### config.mk
export PLATFORM = ihp-sg13g2
export DESIGN_NAME = rx_deframer_flat
export DESIGN_NICKNAME = d
export VERILOG_FILES = /design/src/rtl/rx_deframer_if.sv /design/src/rtl/rx_deframer.sv /design/src/flat_wrapper.sv
export SDC_FILE = /design/constraint.sdc
export NUM_CORES = 1
export LEC_CHECK = 0
export ABC_CLOCK_PERIOD_IN_PS = 3350
export BUFFER_PORTS_ARGS = -buffer_cell sg13g2_buf_2
export CAP_MARGIN = 20
export CORE_MARGIN = 20
export CORE_UTILIZATION = 35
export CTS_CLUSTER_SIZE = 4
export DETAILED_ROUTE_END_ITERATION = 6
export GPL_ROUTABILITY_DRIVEN = 0
export PLACE_DENSITY = 0.5
export SLEW_MARGIN = 10
export SYNTH_ARGS = -nofsm -noshare
export SYNTH_HDL_FRONTEND = slang
export SYNTH_SLANG_ARGS = --single-unit
### constraint.sdc
create_clock -name clk -period 3.35 [get_ports clk]
set_input_delay 0.1675 -clock clk [delete_from_list [all_inputs] [get_ports clk]]
set_output_delay 0.1675 -clock clk [all_outputs]
set_load 0.005 [all_outputs]
### src/rtl/rx_deframer_if.sv
// Bit-stream in / byte-stream out bundle between the transceiver-side
// bit source and the frame deserializer.
interface rx_deframer_if;
    logic       bit_in;
    logic       bit_valid;
    logic [7:0] byte_data;
    logic       byte_valid;
    logic       byte_last;
    logic       frame_ok;
    logic       frame_err;
    logic       locked;

    modport master (
        output bit_in,
        output bit_valid,
        input  byte_data,
        input  byte_valid,
        input  byte_last,
        input  frame_ok,
        input  frame_err,
        input  locked
    );

    modport slave (
        input  bit_in,
        input  bit_valid,
        output byte_data,
        output byte_valid,
        output byte_last,
        output frame_ok,
        output frame_err,
        output locked
    );
endinterface

### src/rtl/rx_deframer.sv
// Hunts for a sync word in a qualified serial bit stream, then deserializes a
// length-prefixed frame into bytes and verifies its trailing XOR checksum.
module rx_deframer #(
    parameter logic [7:0] SYNC_WORD = 8'hD5,
    parameter int         MAX_LEN   = 16,
    parameter int         TIMEOUT   = 64
) (
    input  logic          clk,
    input  logic          arst,
    rx_deframer_if.slave  rx
);

    localparam int TW = $clog2(TIMEOUT + 1);

    typedef enum logic [1:0] {
        ST_HUNT,
        ST_LEN,
        ST_PAYLOAD,
        ST_CHECK
    } state_t;

    state_t         r_state;
    logic [7:0]     r_shift;
    logic [3:0]     r_fill;
    logic [2:0]     r_bitCnt;
    logic [7:0]     r_remain;
    logic [7:0]     r_csum;
    logic [TW-1:0]  r_timer;
    logic [7:0]     r_byteData;
    logic           r_byteValid;
    logic           r_byteLast;
    logic           r_frameOk;
    logic           r_frameErr;

    state_t         w_state;
    logic [7:0]     w_shift;
    logic [3:0]     w_fill;
    logic [2:0]     w_bitCnt;
    logic [7:0]     w_remain;
    logic [7:0]     w_csum;
    logic [TW-1:0]  w_timer;
    logic [7:0]     w_byteData;
    logic           w_byteValid;
    logic           w_byteLast;
    logic           w_frameOk;
    logic           w_frameErr;

    logic [7:0]     w_shiftIn;
    logic           w_byteDone;
    logic [TW-1:0]  w_timerInc;

    assign w_shiftIn  = {r_shift[6:0], rx.bit_in};
    assign w_byteDone = (r_bitCnt == 3'd7);
    assign w_timerInc = r_timer + 1'b1;

    // Next-state and pulse decode; the shift register doubles as the sync
    // history in HUNT and as the field accumulator once locked.
    always_comb begin
        w_state     = r_state;
        w_shift     = r_shift;
        w_fill      = r_fill;
        w_bitCnt    = r_bitCnt;
        w_remain    = r_remain;
        w_csum      = r_csum;
        w_timer     = r_timer;
        w_byteData  = r_byteData;
        w_byteValid = 1'b0;
        w_byteLast  = 1'b0;
        w_frameOk   = 1'b0;
        w_frameErr  = 1'b0;

        case (r_state)
            ST_HUNT: begin
                w_timer = '0;
                if (rx.bit_valid) begin
                    w_shift = w_shiftIn;
                    if (r_fill != 4'd8) begin
                        w_fill = r_fill + 4'd1;
                    end
                    if ((r_fill >= 4'd7) && (w_shiftIn == SYNC_WORD)) begin
                        w_state  = ST_LEN;
                        w_bitCnt = '0;
                        w_csum   = '0;
                    end
                end
            end

            default: begin
                if (rx.bit_valid) begin
                    w_timer  = '0;
                    w_shift  = w_shiftIn;
                    w_bitCnt = r_bitCnt + 3'd1;
                    if (w_byteDone) begin
                        case (r_state)
                            ST_LEN: begin
                                if (w_shiftIn > 8'(MAX_LEN)) begin
                                    w_frameErr = 1'b1;
                                    w_state    = ST_HUNT;
                                end else if (w_shiftIn == 8'd0) begin
                                    w_state = ST_CHECK;
                                end else begin
                                    w_remain = w_shiftIn;
                                    w_state  = ST_PAYLOAD;
                                end
                            end
                            ST_PAYLOAD: begin
                                w_byteData  = w_shiftIn;
                                w_byteValid = 1'b1;
                                w_csum      = r_csum ^ w_shiftIn;
                                w_remain    = r_remain - 8'd1;
                                if (r_remain == 8'd1) begin
                                    w_byteLast = 1'b1;
                                    w_state    = ST_CHECK;
                                end
                            end
                            default: begin
                                if (w_shiftIn == r_csum) begin
                                    w_frameOk = 1'b1;
                                end else begin
                                    w_frameErr = 1'b1;
                                end
                                w_state = ST_HUNT;
                            end
                        endcase
                    end
                end else if (w_timerInc == TW'(TIMEOUT)) begin
                    w_frameErr = 1'b1;
                    w_state    = ST_HUNT;
                end else begin
                    w_timer = w_timerInc;
                end
            end
        endcase

        // Returning to HUNT forgets all partial state so a new sync needs 8 fresh bits.
        if ((w_state == ST_HUNT) && (r_state != ST_HUNT)) begin
            w_shift  = '0;
            w_fill   = '0;
            w_bitCnt = '0;
            w_timer  = '0;
        end
    end

    always_ff @(posedge clk) begin
        if (arst) begin
            r_state     <= ST_HUNT;
            r_shift     <= '0;
            r_fill      <= '0;
            r_bitCnt    <= '0;
            r_remain    <= '0;
            r_csum      <= '0;
            r_timer     <= '0;
            r_byteData  <= '0;
            r_byteValid <= 1'b0;
            r_byteLast  <= 1'b0;
            r_frameOk   <= 1'b0;
            r_frameErr  <= 1'b0;
        end else begin
            r_state     <= w_state;
            r_shift     <= w_shift;
            r_fill      <= w_fill;
            r_bitCnt    <= w_bitCnt;
            r_remain    <= w_remain;
            r_csum      <= w_csum;
            r_timer     <= w_timer;
            r_byteData  <= w_byteData;
            r_byteValid <= w_byteValid;
            r_byteLast  <= w_byteLast;
            r_frameOk   <= w_frameOk;
            r_frameErr  <= w_frameErr;
        end
    end

    assign rx.byte_data  = r_byteData;
    assign rx.byte_valid = r_byteValid;
    assign rx.byte_last  = r_byteLast;
    assign rx.frame_ok   = r_frameOk;
    assign rx.frame_err  = r_frameErr;
    assign rx.locked     = (r_state != ST_HUNT);

endmodule

### src/flat_wrapper.sv
// flat-port wrapper written by rule: the top's interface ports become plain ports
module rx_deframer_flat 
#(
    parameter logic [7:0] SYNC_WORD = 8'hD5,
    parameter int         MAX_LEN   = 16,
    parameter int         TIMEOUT   = 64
)
  (clk, arst, rx_bit_in, rx_bit_valid, rx_byte_data, rx_byte_valid, rx_byte_last, rx_frame_ok, rx_frame_err, rx_locked);
  rx_deframer_if rx_i ();
  input  logic clk;
  input  logic arst;
  input wire logic [$bits(rx_i.bit_in)-1:0] rx_bit_in;
  input wire logic [$bits(rx_i.bit_valid)-1:0] rx_bit_valid;
  output wire logic [$bits(rx_i.byte_data)-1:0] rx_byte_data;
  output wire logic [$bits(rx_i.byte_valid)-1:0] rx_byte_valid;
  output wire logic [$bits(rx_i.byte_last)-1:0] rx_byte_last;
  output wire logic [$bits(rx_i.frame_ok)-1:0] rx_frame_ok;
  output wire logic [$bits(rx_i.frame_err)-1:0] rx_frame_err;
  output wire logic [$bits(rx_i.locked)-1:0] rx_locked;
  assign rx_i.bit_in = rx_bit_in;
  assign rx_i.bit_valid = rx_bit_valid;
  assign rx_byte_data = rx_i.byte_data;
  assign rx_byte_valid = rx_i.byte_valid;
  assign rx_byte_last = rx_i.byte_last;
  assign rx_frame_ok = rx_i.frame_ok;
  assign rx_frame_err = rx_i.frame_err;
  assign rx_locked = rx_i.locked;
  rx_deframer #(.SYNC_WORD(SYNC_WORD), .MAX_LEN(MAX_LEN), .TIMEOUT(TIMEOUT)) u_core (.clk(clk), .arst(arst), .rx(rx_i));
endmodule
### ihp-sg13g2_excerpts/config.mk
# From ihp-sg13g2/config.mk (excerpt)
# The design's config.mk overrides what is set with ?=.
export DONT_USE_CELLS += \
sg13g2_lgcp_1 \
sg13g2_sighold \
sg13g2_slgcp_1 \
sg13g2_dfrbp_2
export MIN_ROUTING_LAYER    ?= Metal2
export MAX_ROUTING_LAYER    ?= Metal5
### ihp-sg13g2_excerpts/tech.lef
# From ihp-sg13g2/lef/sg13g2_tech.lef (excerpt)
LAYER Metal2
  TYPE ROUTING ;
  DIRECTION VERTICAL ;
  PITCH 0.48 ;
  WIDTH 0.20 ;
END Metal2
LAYER Metal3
  TYPE ROUTING ;
  DIRECTION HORIZONTAL ;
  PITCH 0.42 ;
  WIDTH 0.20 ;
END Metal3
LAYER Metal4
  TYPE ROUTING ;
  DIRECTION VERTICAL ;
  PITCH 0.48 ;
  WIDTH 0.20 ;
END Metal4
LAYER Metal5
  TYPE ROUTING ;
  DIRECTION HORIZONTAL ;
  PITCH 0.42 ;
  WIDTH 0.20 ;
END Metal5
# From ihp-sg13g2/lef/sg13g2_stdcell.lef (excerpt)
SITE CoreSite
  CLASS CORE ;
  SIZE 0.48 BY 3.78 ;
END CoreSite
### ihp-sg13g2_excerpts/setRC.tcl
# From ihp-sg13g2/setRC.tcl (excerpt)
# kohm/um and pF/um, for estimates until the routed wires are extracted.
set_layer_rc -layer Metal2 -resistance 2.53519E-03 -capacitance 1.69121E-04
set_layer_rc -layer Metal3 -resistance 1.54329E-03 -capacitance 1.82832E-04
set_layer_rc -layer Metal4 -resistance 6.31424E-04 -capacitance 1.66454E-04
set_layer_rc -layer Metal5 -resistance 6.84051E-04 -capacitance 8.57431E-05
set_wire_rc -signal -resistance 2.07259E-03 -capacitance 1.73072E-04
set_wire_rc -clock -resistance 2.48603E-03 -capacitance 1.44812E-04
### ihp-sg13g2_excerpts/cells.lib
/* Excerpt of the cell library that the flow read, with its values unchanged. It holds, for a
   selection of cell families, the type with the most instances after synthesis (run 1). Some cells
   of the worst setup path after layout (run 1) are included. Some of that path's arcs have their
   delay table, with only the index points near the path's slews and loads. Of an arc's conditions,
   only those that set its delay on the path are kept. The other tables are samples, cut to their
   first index points. Other cells, attributes and tables are omitted. */
/* ihp-sg13g2/lib/sg13g2_stdcell_typ_1p20V_25C.lib */
library (sg13g2_stdcell_typ_1p20V_25C) {
  delay_model : table_lookup;
  capacitive_load_unit (1,pf);
  leakage_power_unit : "1pW";
  time_unit : "1ns";
  voltage_unit : "1V";
  nom_temperature : 25;
  nom_voltage : 1.2;
  operating_conditions (sg13g2_stdcell_typ_1p20V_25C) {
    process : 1;
    temperature : 25;
    voltage : 1.2;
  }
  lu_table_template (TIMING_DELAY_7x7ds1) {
    variable_1 : input_net_transition;
    variable_2 : total_output_net_capacitance;
  }
  power_lut_template (passive_POWER_7x1ds1) {
    variable_1 : input_transition_time;
  }
  cell (sg13g2_a221oi_1) {
    area : 14.5152;
    pin (Y) {
      direction : "output";
      function : "!((A1*A2)+(B1*B2)+C1)";
      timing () {
        related_pin : "A1";
        timing_sense : negative_unate;
        timing_type : combinational;
        when : "(A2 * B1 * !B2 * !C1)";
        cell_rise (TIMING_DELAY_7x7ds1) {
          index_1 ("0.0966, 0.174");
          index_2 ("0.001, 0.0234, 0.039, 0.0648");
          values ( \
            "0.135137, 0.3378, 0.475713, 0.703604", \
            "0.154811, 0.360753, 0.498959, 0.72667" \
          );
        }
      }
    }
    pin (A1) {
      direction : "input";
      capacitance : 0.00296655;
    }
    pin (A2) {
      direction : "input";
      capacitance : 0.00300247;
    }
    pin (B1) {
      direction : "input";
      capacitance : 0.00292453;
    }
    pin (B2) {
      direction : "input";
      capacitance : 0.00302059;
    }
    pin (C1) {
      direction : "input";
      capacitance : 0.0028559;
    }
  }
  cell (sg13g2_buf_1) {
    area : 7.2576;
    pin (X) {
      direction : "output";
      function : "A";
      timing () {
        related_pin : "A";
        timing_sense : positive_unate;
        timing_type : combinational;
        cell_rise (TIMING_DELAY_7x7ds1) {
          index_1 ("0.174, 0.3294, 0.6408, 1.263");
          index_2 ("0.0234, 0.039");
          values ( \
            "0.170779, 0.214343", \
            "0.202704, 0.246186", \
            "0.249008, 0.292117", \
            "0.315172, 0.358203" \
          );
        }
      }
    }
    pin (A) {
      direction : "input";
      capacitance : 0.00226339;
    }
  }
  cell (sg13g2_dfrbpq_1) {
    area : 48.9888;
    cell_leakage_power : 510.516;
    pin (Q) {
      direction : "output";
      function : "IQ";
      timing () {
        related_pin : "CLK";
        timing_sense : non_unate;
        timing_type : rising_edge;
        cell_rise (TIMING_DELAY_7x7ds1) {
          index_1 ("0.0186, 0.0966, 0.174");
          index_2 ("0.0234, 0.039, 0.0648");
          values ( \
            "0.221556, 0.264872, 0.336742", \
            "0.259702, 0.303134, 0.374646", \
            "0.28525, 0.328671, 0.400172" \
          );
        }
      }
    }
    pin (CLK) {
      direction : "input";
      capacitance : 0.00276968;
      internal_power () {
        rise_power (passive_POWER_7x1ds1) {
          index_1 ("0.0186, 0.0966, 0.174");
          values ( \
            "0.0110468, 0.0106605, 0.0106869" \
          );
        }
      }
    }
    pin (D) {
      direction : "input";
      capacitance : 0.00141962;
    }
    pin (RESET_B) {
      direction : "input";
      capacitance : 0.00508666;
    }
    ff (IQ,IQN) {
      clear : "RESET_B'";
      clocked_on : "CLK";
      next_state : "D";
    }
  }
  cell (sg13g2_nand2_1) {
    area : 7.2576;
    cell_leakage_power : 81.2456;
    pin (Y) {
      direction : "output";
      function : "!(A*B)";
    }
    pin (A) {
      direction : "input";
      capacitance : 0.00288593;
    }
    pin (B) {
      direction : "input";
      capacitance : 0.00297812;
    }
  }
  cell (sg13g2_nand4_1) {
    area : 10.8864;
    pin (Y) {
      direction : "output";
      function : "!(A*B*C*D)";
      timing () {
        related_pin : "B";
        timing_sense : negative_unate;
        timing_type : combinational;
        cell_fall (TIMING_DELAY_7x7ds1) {
          index_1 ("0.0966, 0.174");
          index_2 ("0.001, 0.0234");
          values ( \
            "0.0971045, 0.281225", \
            "0.115536, 0.311595" \
          );
        }
      }
    }
    pin (A) {
      direction : "input";
      capacitance : 0.00287103;
    }
    pin (B) {
      direction : "input";
      capacitance : 0.00301034;
    }
    pin (C) {
      direction : "input";
      capacitance : 0.00302907;
    }
    pin (D) {
      direction : "input";
      capacitance : 0.00299934;
    }
  }
  cell (sg13g2_nor2_2) {
    area : 10.8864;
    pin (Y) {
      direction : "output";
      function : "!(A+B)";
      timing () {
        related_pin : "B";
        timing_sense : negative_unate;
        timing_type : combinational;
        cell_rise (TIMING_DELAY_7x7ds1) {
          index_1 ("0.174, 0.3294");
          index_2 ("0.001, 0.0234, 0.039");
          values ( \
            "0.062146, 0.161613, 0.212425", \
            "0.0767924, 0.204997, 0.266687" \
          );
        }
      }
    }
    pin (A) {
      direction : "input";
      capacitance : 0.00580332;
    }
    pin (B) {
      direction : "input";
      capacitance : 0.00560432;
    }
  }
  cell (sg13g2_o21ai_1) {
    area : 9.072;
    cell_leakage_power : 126.64;
    pin (Y) {
      direction : "output";
      function : "!((A1+A2)*B1)";
    }
    pin (A1) {
      direction : "input";
      capacitance : 0.00337155;
    }
    pin (A2) {
      direction : "input";
      capacitance : 0.0033406;
    }
    pin (B1) {
      direction : "input";
      capacitance : 0.00320963;
    }
  }
}
Use of the excerpt's cells after synthesis (run 1)

Cells by type:

| cell                          | count | area of all instances (um^2) |
|---|---|---|
| nand2_1                       | 58    | 420.9 |
| dfrbpq_1                      | 51    | 2498.4 |
| o21ai_1                       | 44    | 399.2 |
| a221oi_1                      | 17    | 246.8 |
| nand4_1                       | 12    | 130.6 |
| buf_1                         | 12    | 87.1 |
| nor2_2                        | 2     | 21.8 |
| types not in the excerpt (22) | 171   | 1598.4 |
| all cells                     | 367   | 5403.2 |

Slew, load and delay along the final worst setup path (run 1)

Extracted parasitics: loads include the wires, and delays are computed at the effective capacitance, not at the whole load.

Path type: register to register
Clock arrival at the launching flip-flop: 0.2374 ns

Arc by arc:

| cell     | arc      | transitions  | input wire delay (ns) | slew at the input (ns) | load capacitance (pF) | arc delay (ns) |
|---|---|---|---|---|---|---|
| dfrbpq_1 | CLK -> Q | rise -> rise | 0.0000                | 0.0507                 | 0.0242                | 0.2392 |
| nand4_1  | B -> Y   | rise -> fall | 0.0004                | 0.1042                 | 0.0233                | 0.2832 |
| nor2_2   | B -> Y   | fall -> rise | 0.0004                | 0.2792                 | 0.0146                | 0.1444 |
| nand3_1  | B -> Y   | rise -> fall | 0.0001                | 0.1196                 | 0.0111                | 0.1511 |
| a221oi_1 | A1 -> Y  | fall -> rise | 0.0002                | 0.1191                 | 0.0322                | 0.4223 |
| buf_1    | A -> X   | rise -> rise | 0.0002                | 0.4513                 | 0.0372                | 0.2590 |
| a221oi_1 | A1 -> Y  | rise -> fall | 0.0002                | 0.1587                 | 0.0072                | 0.1392 |

Arrival time: 1.8772 ns
Required time: 3.4506 ns
Path slack: 1.5734 ns

==> reports/results.txt, run 1 <==
CTS root buffer: buf_4
P_sw: 0.170 mW
First-pass GRT wire length: 17,700 um
Routed length per instance: 24.3 um
Die area: 27,000 um2
R2R setup slack: 1.57 ns
Worst-Margin Slew: 0.574 ns
Antenna Cells: 0
Mean Syn Cell Area: 14.7 um2
Setup Fix Bufs, Post-CTS: 0
DR pass1 iterations: 4
Final WS setup: 1.57 ns
Tcrit/Tclk final: 53.0%
Critical Path Start: u_core.r_timer[1]$_SDFFE_PP0N_
CP Max Fanout: 8
Final setup fails: 0
Post-CTS Resized: 0
Drt drc: 0
Cell Area, Synth: 5400 um2
Outcome: finished clean
HPWL Detailed: 8090 um
Initial DRC count: 125
DR vias/cell: 6.22
Top Ports: 17
Starting Density: 36.1%
Maximum clock rate: 0.563 GHz
Antenna violations before repair: 0
Core Util, Final: 40.7%
Pins over their fanout limit: 0
Core area: 15,000 um2
Sequential fraction of the synthesis area: 46.2%
P_int: 0.937 mW
Die W: 164 um
Final Hold Violating Endpoints: 0
Max-slew violation count: 0
Reg-to-Reg Start: u_core.r_timer[1]$_SDFFE_PP0N_
Pwr/cell area: 182 nW/um2
VDD IR-drop max: 4.08 mV
Clk slew on worst S/H paths: 0.05 ns
FF+latch count, synth: 51
Pin count of the biggest net entering global routing: 9
Sw Ratio: 15.4%
Clock sink count: 51
Comb power frac: 3.2%
# Taps: 0
Yosys cell types: 29
CP Capture Point: u_core.r_shift[1]$_SDFFE_PP0P_
Warnings, synthesis: 1
R2R cell count: 6
Total CTS buffers: 9
Die height: 164 um
Type of the worst min-delay path: in -> reg
Worst r2r dst: u_core.r_shift[1]$_SDFFE_PP0P_
WP data arrival: 1.88 ns
Setup TNS: 0 ns
Via count: 2,810
Worst hold stages: 3
Row Count: 32
Clock Skews: 0.00564 ns
Unrepaired setup endpoints after global routing: no
Vias in the first global route: 2,809
Seq pwr share: 74.4%
Max_slew headroom: 77.1%
Mapped Cells: 367
Ys flop type: dfrbpq_1
Max clock buf depth: 2
Gr usage total: 5.81%
Layout area overhead: 12.8%
CTS tree: done
Port bufs: 16
Share of cells above drive strength 1: 6.19%
Worst-skew pair later-pin latency: 0.24 ns
H-tree levels: 3
Crit Path Category: reg -> reg
Post-Route WL: 11,000 um
Post-DRT Antenna Nets: 0
Startpoint Class: register
CP required: 3.45 ns
Hold Slack: 0.169 ns
Crit path time final: 1.78 ns
Maxcap violations: 0
Post-layout net count: 453
Pre-CTS WS: 1.59 ns
Clock share of power: 22.3%
Gr ovfl total: 0
Leakage: 567 nW
Element type at the critical path end: register
Post-CTS Hold Fix Bufs: 0
sequential cells by signal, summed over array words and instances, names as in the netlist, 2 cells and up:
register and flops:
u_core.r_timer 7, u_core.r_csum 8, u_core.r_state 2, u_core.r_bitCnt 3, u_core.rx.byte_data 8, u_core.r_remain 8, u_core.r_fill 4, u_core.r_shift 7
layer usage:
layer / wire length (um) / up-vias / global-route usage, %
Metal1: - / 1448 / -
Metal2: 5690 / 1304 / 14.6
Metal3: 5000 / 58 / 9.20
Metal4: 303 / 0 / 0.0855
Metal5: 0 / - / 0
worst min path at each step:
stage / start / to / slack [ns]
2_1_floorplan: u_core.r_timer[6]$_SDFFE_PP0N_ / u_core.r_timer[6]$_SDFFE_PP0N_ / 0.27
3_3_place_gp: u_core.rx.byte_data[7]$_SDFFE_PP0P_ / u_core.rx.byte_data[7]$_SDFFE_PP0P_ / 0.29
3_5_place_dp: u_core.rx.byte_data[0]$_SDFFE_PP0P_ / u_core.rx.byte_data[0]$_SDFFE_PP0P_ / 0.29
4_1_cts: rx_bit_valid / u_core.r_bitCnt[0]$_SDFFE_PP0P_ / 0.16
5_1_grt: rx_bit_valid / u_core.r_bitCnt[0]$_SDFFE_PP0P_ / 0.16
6_report: rx_bit_valid / u_core.r_bitCnt[0]$_SDFFE_PP0P_ / 0.17
power groups by stage:
stage / Clock, mW / Sequential (mW) / Combinational [mW]
2_1_floorplan: 0 / 0.837 / 0.0248
6_report: 0.247 / 0.825 / 0.0360
4_1_cts: 0.261 / 0.824 / 0.0351
5_1_grt: 0.288 / 0.823 / 0.0409
3_5_place_dp: 0 / 0.838 / 0.0350
3_3_place_gp: 0 / 0.838 / 0.0350
Yosys cell counts, types with 2 or more instances:
cell type	number	share of area [%]
or4_1	4	1.1
and2_1	8	1.3
inv_1	14	1.4
nor2b_1	14	2.4
nor4_1	6	1.2
or2_1	3	0.50
a221oi_1	17	4.6
nor2_1	17	2.3
buf_2	7	1.2
dfrbpq_1	51	46
buf_1	12	1.6
nand2_1	58	7.8
o21ai_1	44	7.4
nor2_2	2	0.40
a21oi_1	23	3.9
nand3_1	13	2.2
nor3_1	9	1.5
nand4_1	12	2.4
mux2_1	3	1.0
and3_1	2	0.47
nand3b_1	4	0.94
and4_1	2	0.54
nand2b_1	31	5.2
or3_1	3	0.71
a21o_1	4	0.94
metrics by stage:
step | total power [mW] | instances | instance area, um2
after floorplan | 0.862 | 417 | 5770
after global placement | 0.873 | 438 | 5930
after detailed placement | 0.873 | 438 | 5930
after CTS | 1.12 | 452 | 6090
after global routing | 1.15 | 452 | 6090
final | 1.11 | 452 | 6090
cell type report:
class                   instances  area, um2
tie cells                      51        370
flip-flops and latches         51       2500
multi-input cells             282       2670
clock inverters                 5       27.2
fillers                       972       8890
inverters                      14       76.2
clock buffers                   9        131
repair buffers                 40        319
layout by cell type, fill, tap and decap left out, drive strengths merged:
| cell | Yosys | final |
|---|---|---|
| a21o | 4 | 4 |
| a21oi | 24 | 24 |
| a221oi | 17 | 17 |
| a22oi | 1 | 1 |
| and2 | 8 | 8 |
| and3 | 2 | 2 |
| and4 | 2 | 2 |
| buf | 19 | 49 |
| dfrbpq | 51 | 51 |
| inv | 14 | 19 |
| mux2 | 3 | 3 |
| nand2 | 58 | 58 |
| nand2b | 31 | 31 |
| nand3 | 13 | 13 |
| nand3b | 4 | 4 |
| nand4 | 12 | 12 |
| nor2 | 19 | 19 |
| nor2b | 14 | 14 |
| nor3 | 9 | 9 |
| nor4 | 6 | 6 |
| o21ai | 44 | 44 |
| or2 | 3 | 3 |
| or3 | 3 | 3 |
| or4 | 4 | 4 |
| tiehi | 1 | 51 |
| xnor2 | 1 | 1 |
cells by family (layout without fill, tap and decap cells):
kind of cell	count (synthesis)	in the layout	synth area share, %
simple gates	188	188	30.9
compound gates	90	90	17.2
flops	51	51	46.2
buf+inv	33	68	4.20
mux	3	3	1.01
other cells	1	51	0.134
xor+xnor	1	1	0.269
critical path, cell delays in order (launching register included):
cell and delay [ns]:
dfrbpq_1 0.24, nand4_1 0.28, nor2_2 0.14, nand3_1 0.15, a221oi_1 0.42, buf_1 0.26
a221oi_1 0.14
Power figures use the tool's default switching activity.
==> run 2: changes to the inputs <==
--- a/config.mk
+++ b/config.mk
@@ -5,7 +5,7 @@
 export SDC_FILE = /design/constraint.sdc
 export NUM_CORES = 1
 export LEC_CHECK = 0
-export ABC_CLOCK_PERIOD_IN_PS = 3350
+export ABC_CLOCK_PERIOD_IN_PS = 1810
 export BUFFER_PORTS_ARGS = -buffer_cell sg13g2_buf_2
 export CAP_MARGIN = 20
 export CORE_MARGIN = 20
==> constraint.sdc (replaced) <==
create_clock -name clk -period 1.81 [get_ports clk]
set_input_delay 0.0905 -clock clk [delete_from_list [all_inputs] [get_ports clk]]
set_output_delay 0.0905 -clock clk [all_outputs]
set_load 0.005 [all_outputs]
==> run 2 against run 1 <==
  * Die area stayed put
  * Flip-flop and latch count stayed put
  * Non-clock buffer count is 6 higher
  * Design area is 0.86% higher
  * Combinational power is 85% higher
  * Clock power is 87% higher
  * Power is 86% higher
  * Sequential share of layout area is 0.35 points lower
  * Critical path type unchanged
==> reports/results.txt, run 2 (synthesis results as in run 1) <==
First-pass GRT wire length: 17,700 um
Worst r2r dst: u_core.r_timer[4]$_SDFFE_PP0N_
Starting Density: 36.1%
Startpoint Class: register
Layout area overhead: 13.7%
Die height: 164 um
# Taps: 0
Reg-to-Reg Start: u_core.r_shift[1]$_SDFFE_PP0P_
Final Hold Violating Endpoints: 0
Outcome: finished clean
Pins over their fanout limit: 0
Worst-skew pair later-pin latency: 0.24 ns
HPWL Detailed: 8250 um
Crit path time final: 1.59 ns
CTS root buffer: buf_4
P_int: 1.74 mW
Total power: 2.06 mW
Seq pwr share: 74.3%
Gr usage total: 5.88%
Tcrit/Tclk final: 88.0%
Port bufs: 16
Leakage: 563 nW
Pwr/cell area: 335 nW/um2
WP data arrival: 1.70 ns
Post-CTS Resized: 0
Core area: 15,000 um2
Share of cells above drive strength 1: 6.11%
CP Capture Point: u_core.r_timer[4]$_SDFFE_PP0N_
Max-slew violation count: 0
Type of the worst min-delay path: in -> reg
Max_slew headroom: 81.7%
Initial DRC count: 123
Post-Route WL: 11,100 um
Pin count of the biggest net entering global routing: 9
Row Count: 32
Post-layout net count: 459
Maximum clock rate: 0.628 GHz
Setup Fix Bufs, Post-CTS: 0
Unrepaired setup endpoints after global routing: no
R2R setup slack: 0.22 ns
Comb power frac: 3.2%
Sw Ratio: 15.6%
Cell area after layout: 6150 um2
Clock sink count: 51
Pre-CTS WS: 0.243 ns
Vias in the first global route: 2,754
H-tree levels: 3
Max clock buf depth: 2
Routed length per instance: 24.2 um
Critical Path Start: u_core.r_shift[1]$_SDFFE_PP0P_
P_sw: 0.320 mW
Die area: 27,000 um2
Most common cell after layout, fill and taps aside: nand2_1
Most frequent cells in the layout: nand2_1 (58), dfrbpq_1 (51), tiehi (51), o21ai_1 (44), nand2b_1 (31)
Core Util, Final: 41.0%
Maxcap violations: 0
Via count: 2,757
Post-DRT Antenna Nets: 0
Antenna violations before repair: 0
CP required: 1.92 ns
Clock share of power: 22.5%
Post-DP Area: 5970 um2
DR vias/cell: 6.02
CP Max Fanout: 7
Clk slew on worst S/H paths: 0.05 ns
DR pass1 iterations: 4
Total CTS buffers: 9
Antenna Cells: 0
CTS tree: done
Element type at the critical path end: register
Worst-Margin Slew: 0.460 ns
Crit Path Category: reg -> reg
Clock Skews: 0.00913 ns
Final WS setup: 0.218 ns
R2R cell count: 8
Gr ovfl total: 0
Final setup fails: 0
Setup TNS: 0 ns
Drt drc: 0
Die W: 164 um
VDD IR-drop max: 2.75 mV
Top Ports: 17
run 2: changes by cell type in the layout (fill, tap and decap cells not counted), sizes merged:
cell         before  now
dlygate4sd3       0    1
buf              49   54
run 2: cell type report:
class	instances	area (um2)
fillers	975	8830
multi-input cells	282	2670
flip-flops and latches	51	2500
repair buffers	46	372
tie cells	51	370
clock buffers	9	131
inverters	14	76.2
clock inverters	5	27.2
run 2: power by group through the flow:
stage | registers, mW | clock network, mW | logic, mW
3_3_place_gp | 1.55 | 0 | 0.0644
6_report | 1.53 | 0.463 | 0.0666
5_1_grt | 1.52 | 0.537 | 0.0754
4_1_cts | 1.53 | 0.489 | 0.0660
2_1_floorplan | 1.55 | 0 | 0.0459
3_5_place_dp | 1.55 | 0 | 0.0643
run 2: per-stage QoR:
step	hold slack [ns]	instances
after CTS	0.0942	458
after floorplan	0.196	417
final	0.101	458
after global routing	0.0896	458
after detailed placement	0.256	443
after global placement	0.255	443
run 2: layer usage:
metal	part of all wire, %	wire length (um)	global-route usage (%)
Metal5	0	0	0
Metal4	2.9	317	0
Metal3	46	5110	9.62
Metal2	51	5650	14.4
run 2: worst min-delay path by stage:
stage | startpoint | to | slack (ns) | cells past startpoint
4_1_cts | rx_bit_in | u_core.rx.byte_data[0]$_SDFFE_PP0P_ | 0.09 | 3
2_1_floorplan | rx_bit_in | u_core.rx.byte_data[0]$_SDFFE_PP0P_ | 0.20 | 2
3_5_place_dp | arst | u_core.r_fill[3]$_SDFFE_PP0P_ | 0.26 | 2
6_report | rx_bit_in | u_core.rx.byte_data[0]$_SDFFE_PP0P_ | 0.10 | 3
3_3_place_gp | arst | u_core.r_fill[3]$_SDFFE_PP0P_ | 0.25 | 2
5_1_grt | rx_bit_in | u_core.rx.byte_data[0]$_SDFFE_PP0P_ | 0.09 | 3
run 2: timing repair:
item	in CTS	in global routing
hold buffers	1	0
hold endpoints to repair	1	0
setup endpoints to repair	0	0
run 2: critical path, cell delays in order (launching register included):
cell and delay, ns:
dfrbpq_1 0.21, buf_1 0.17, nand2_1 0.08, nor4_1 0.30, and2_1 0.15, a221oi_1 0.16, buf_1 0.19, buf_1 0.13
a21oi_1 0.07
==> run 3: changes to the inputs <==
--- a/config.mk
+++ b/config.mk
@@ -8,13 +8,16 @@
 export ABC_CLOCK_PERIOD_IN_PS = 1810
 export BUFFER_PORTS_ARGS = -buffer_cell sg13g2_buf_2
 export CAP_MARGIN = 20
+export CORE_ASPECT_RATIO = 0.6
 export CORE_MARGIN = 20
 export CORE_UTILIZATION = 35
 export CTS_CLUSTER_SIZE = 4
 export DETAILED_ROUTE_END_ITERATION = 6
 export GPL_ROUTABILITY_DRIVEN = 0
 export PLACE_DENSITY = 0.5
+export RECOVER_POWER = 100
 export SLEW_MARGIN = 10
 export SYNTH_ARGS = -nofsm -noshare
 export SYNTH_HDL_FRONTEND = slang
 export SYNTH_SLANG_ARGS = --single-unit
+export TNS_END_PERCENT = 100
==> run 3 against run 2 <==
  * Wire length shrank 0.59%
  * Via count grew 1.1%
  * Count of clock-buffer cells in the layout is the same
  * Final cell count grew 0.87%
  * First-iteration DRC count grew 2.4%
  * Sequential share of layout area shrank 0.49 points
  * Setup slack lost 0.00074 ns
  * Clock power grew 44%
  * Design area grew 1.2%
  * Die area grew 1.2%
  * Flip-flop and latch count is the same
  * Largest cell class unchanged
==> reports/results.txt, run 3 (synthesis results as in run 1) <==
Setup TNS: 0 ns
Pwr/cell area: 365 nW/um2
Worst r2r dst: u_core.r_fill[2]$_SDFFE_PP0P_
Worst-skew pair later-pin latency: 0.18 ns
Port bufs: 16
DR vias/cell: 6.03
Core area: 14,500 um2
WP data arrival: 1.64 ns
Hold Slack: 0.161 ns
Max-slew violation count: 0
Worst path max stage delay: 0.26 ns
Worst hold stages: 3
# fillers: 952
P_sw: 0.345 mW
Final Hold Violating Endpoints: 0
Starting Density: 37.3%
Antenna violations before repair: 0
Core Util, Final: 42.9%
Startpoint Class: register
Sw Ratio: 15.2%
Final WS setup: 0.217 ns
Outcome: finished clean
Pin count of the biggest net entering global routing: 9
Element type at the critical path end: register
Post-CTS Hold Fix Bufs: 0
R2R setup slack: 0.22 ns
First-pass GRT wire length: 17,900 um
Final setup fails: 0
HPWL Detailed: 8480 um
Via count: 2,786
WHS Endpoint: u_core.r_bitCnt[0]$_SDFFE_PP0P_
Most frequent cells in the layout: nand2_1 (58), dfrbpq_1 (51), tiehi (51), buf_1 (47), o21ai_1 (44)
CTS tree: done
Die W: 200 um
Clk slew on worst S/H paths: 0.03 ns
Seq pwr share: 67.6%
Total power: 2.27 mW
Post-layout net count: 463
CTS root buffer: buf_8
Type of the worst min-delay path: in -> reg
Most used cell, CP: buf_1
Gr ovfl total: 0
# Taps: 0
Layout area overhead: 15.1%
Antenna Cells: 0
Maximum clock rate: 0.628 GHz
Gr usage total: 5.78%
Row Count: 24
Crit Path Category: reg -> reg
Unrepaired setup endpoints after global routing: no
Initial DRC count: 126
Total CTS buffers: 9
Critical path cell sequence: nor4_1 -> nand4_1 -> a21oi_1 -> a221oi_1 -> buf_1 -> buf_1 -> buf_1 -> a21oi_1
Pre-CTS WS: 0.163 ns
Max clock buf depth: 2
Share of cells above drive strength 1: 3.03%
CP required: 1.86 ns
Die area: 27,300 um2
R2R cell count: 8
VDD IR-drop max: 4.89 mV
Die height: 136 um
Crit path time final: 1.59 ns
CP Max Fanout: 8
Reg-to-Reg Start: u_core.r_remain[4]$_SDFFE_PP0P_
Hold wc startpoint: rx_bit_valid
Pins over their fanout limit: 0
Routed length per instance: 23.8 um
Top Ports: 17
Clock share of power: 29.5%
Post-DRT Antenna Nets: 0
Leakage: 529 nW
DR pass1 iterations: 4
Tcrit/Tclk final: 88.0%
Highest-delay cell along the critical path: nor4_1
P_int: 1.93 mW
Clock sink count: 51
Maxcap violations: 0
Comb power frac: 2.9%
Drt drc: 0
Vias in the first global route: 2,940
Worst-Margin Slew: 0.431 ns
H-tree levels: 3
Max_slew headroom: 82.8%
Most common cell after layout, fill and taps aside: nand2_1
Post-Route WL: 11,000 um
Clock Skews: 0.00560 ns
## run 3: cell count changes in the layout (fill, tap and decap cells not counted), sizes merged
cell,change
dlygate4sd3,-1
buf,+5
## run 3: repair_timing
item                       in CTS  in global routing
gates resized for setup         0                  0
setup endpoints to repair       0                  2
setup buffers                   0                  3
## run 3: cell type report
cell class,instances,area [um2],share of cell area [%]
clock buffer,9,212,3.41
clock inverter,5,27.2,0.438
inverter,14,76.2,1.23
multi-input combinational,282,2670,42.9
sequential,51,2500,40.2
tie,51,370,5.95
timing repair buffer,50,368,5.92
## run 3: power by group through the flow
stage | clock network (mW) | logic (mW) | registers (mW)
5_1_grt | 0.736 | 0.0764 | 1.53
3_5_place_dp | 0 | 0.0649 | 1.55
6_report | 0.669 | 0.0665 | 1.54
3_3_place_gp | 0 | 0.0655 | 1.55
2_1_floorplan | 0 | 0.0459 | 1.55
4_1_cts | 0.688 | 0.0653 | 1.54
## run 3: how the worst max path moves through the flow
stage	startpoint	to	slack (ns)	depth (start not counted)
after floorplan	u_core.r_timer[1]$_SDFFE_PP0N_	u_core.r_shift[3]$_SDFFE_PP0P_	0.58	6
after global placement	u_core.r_timer[1]$_SDFFE_PP0N_	u_core.r_fill[0]$_SDFFE_PP0P_	0.24	7
after detailed placement	u_core.r_timer[1]$_SDFFE_PP0N_	u_core.r_fill[2]$_SDFFE_PP0P_	0.16	7
after CTS	u_core.r_timer[1]$_SDFFE_PP0N_	u_core.r_fill[2]$_SDFFE_PP0P_	0.16	7
after global routing	u_core.r_timer[1]$_SDFFE_PP0N_	u_core.r_fill[2]$_SDFFE_PP0P_	0.12	8
final	u_core.r_remain[4]$_SDFFE_PP0P_	u_core.r_fill[2]$_SDFFE_PP0P_	0.22	8
## run 3: critical path: cells and delay by family (launching register included)
kind / cells / cell delay, ns
compound gates: 3 / 0.29
buf+inv: 3 / 0.44
flops: 1 / 0.22
simple gates: 2 / 0.52
## run 3: layer usage
layer,track usage (%),wire length [um],up-vias
Metal5,0,0,-
Metal1,-,-,1467
Metal2,11.5,4900,1283
Metal4,0,126,0
Metal3,11.6,5990,36
## run 3: stage by stage
stage	instances	instance area, um2
2_1_floorplan	417	5770
3_3_place_gp	445	5990
3_5_place_dp	445	5990
4_1_cts	459	6230
5_1_grt	462	6220
6_report	462	6220
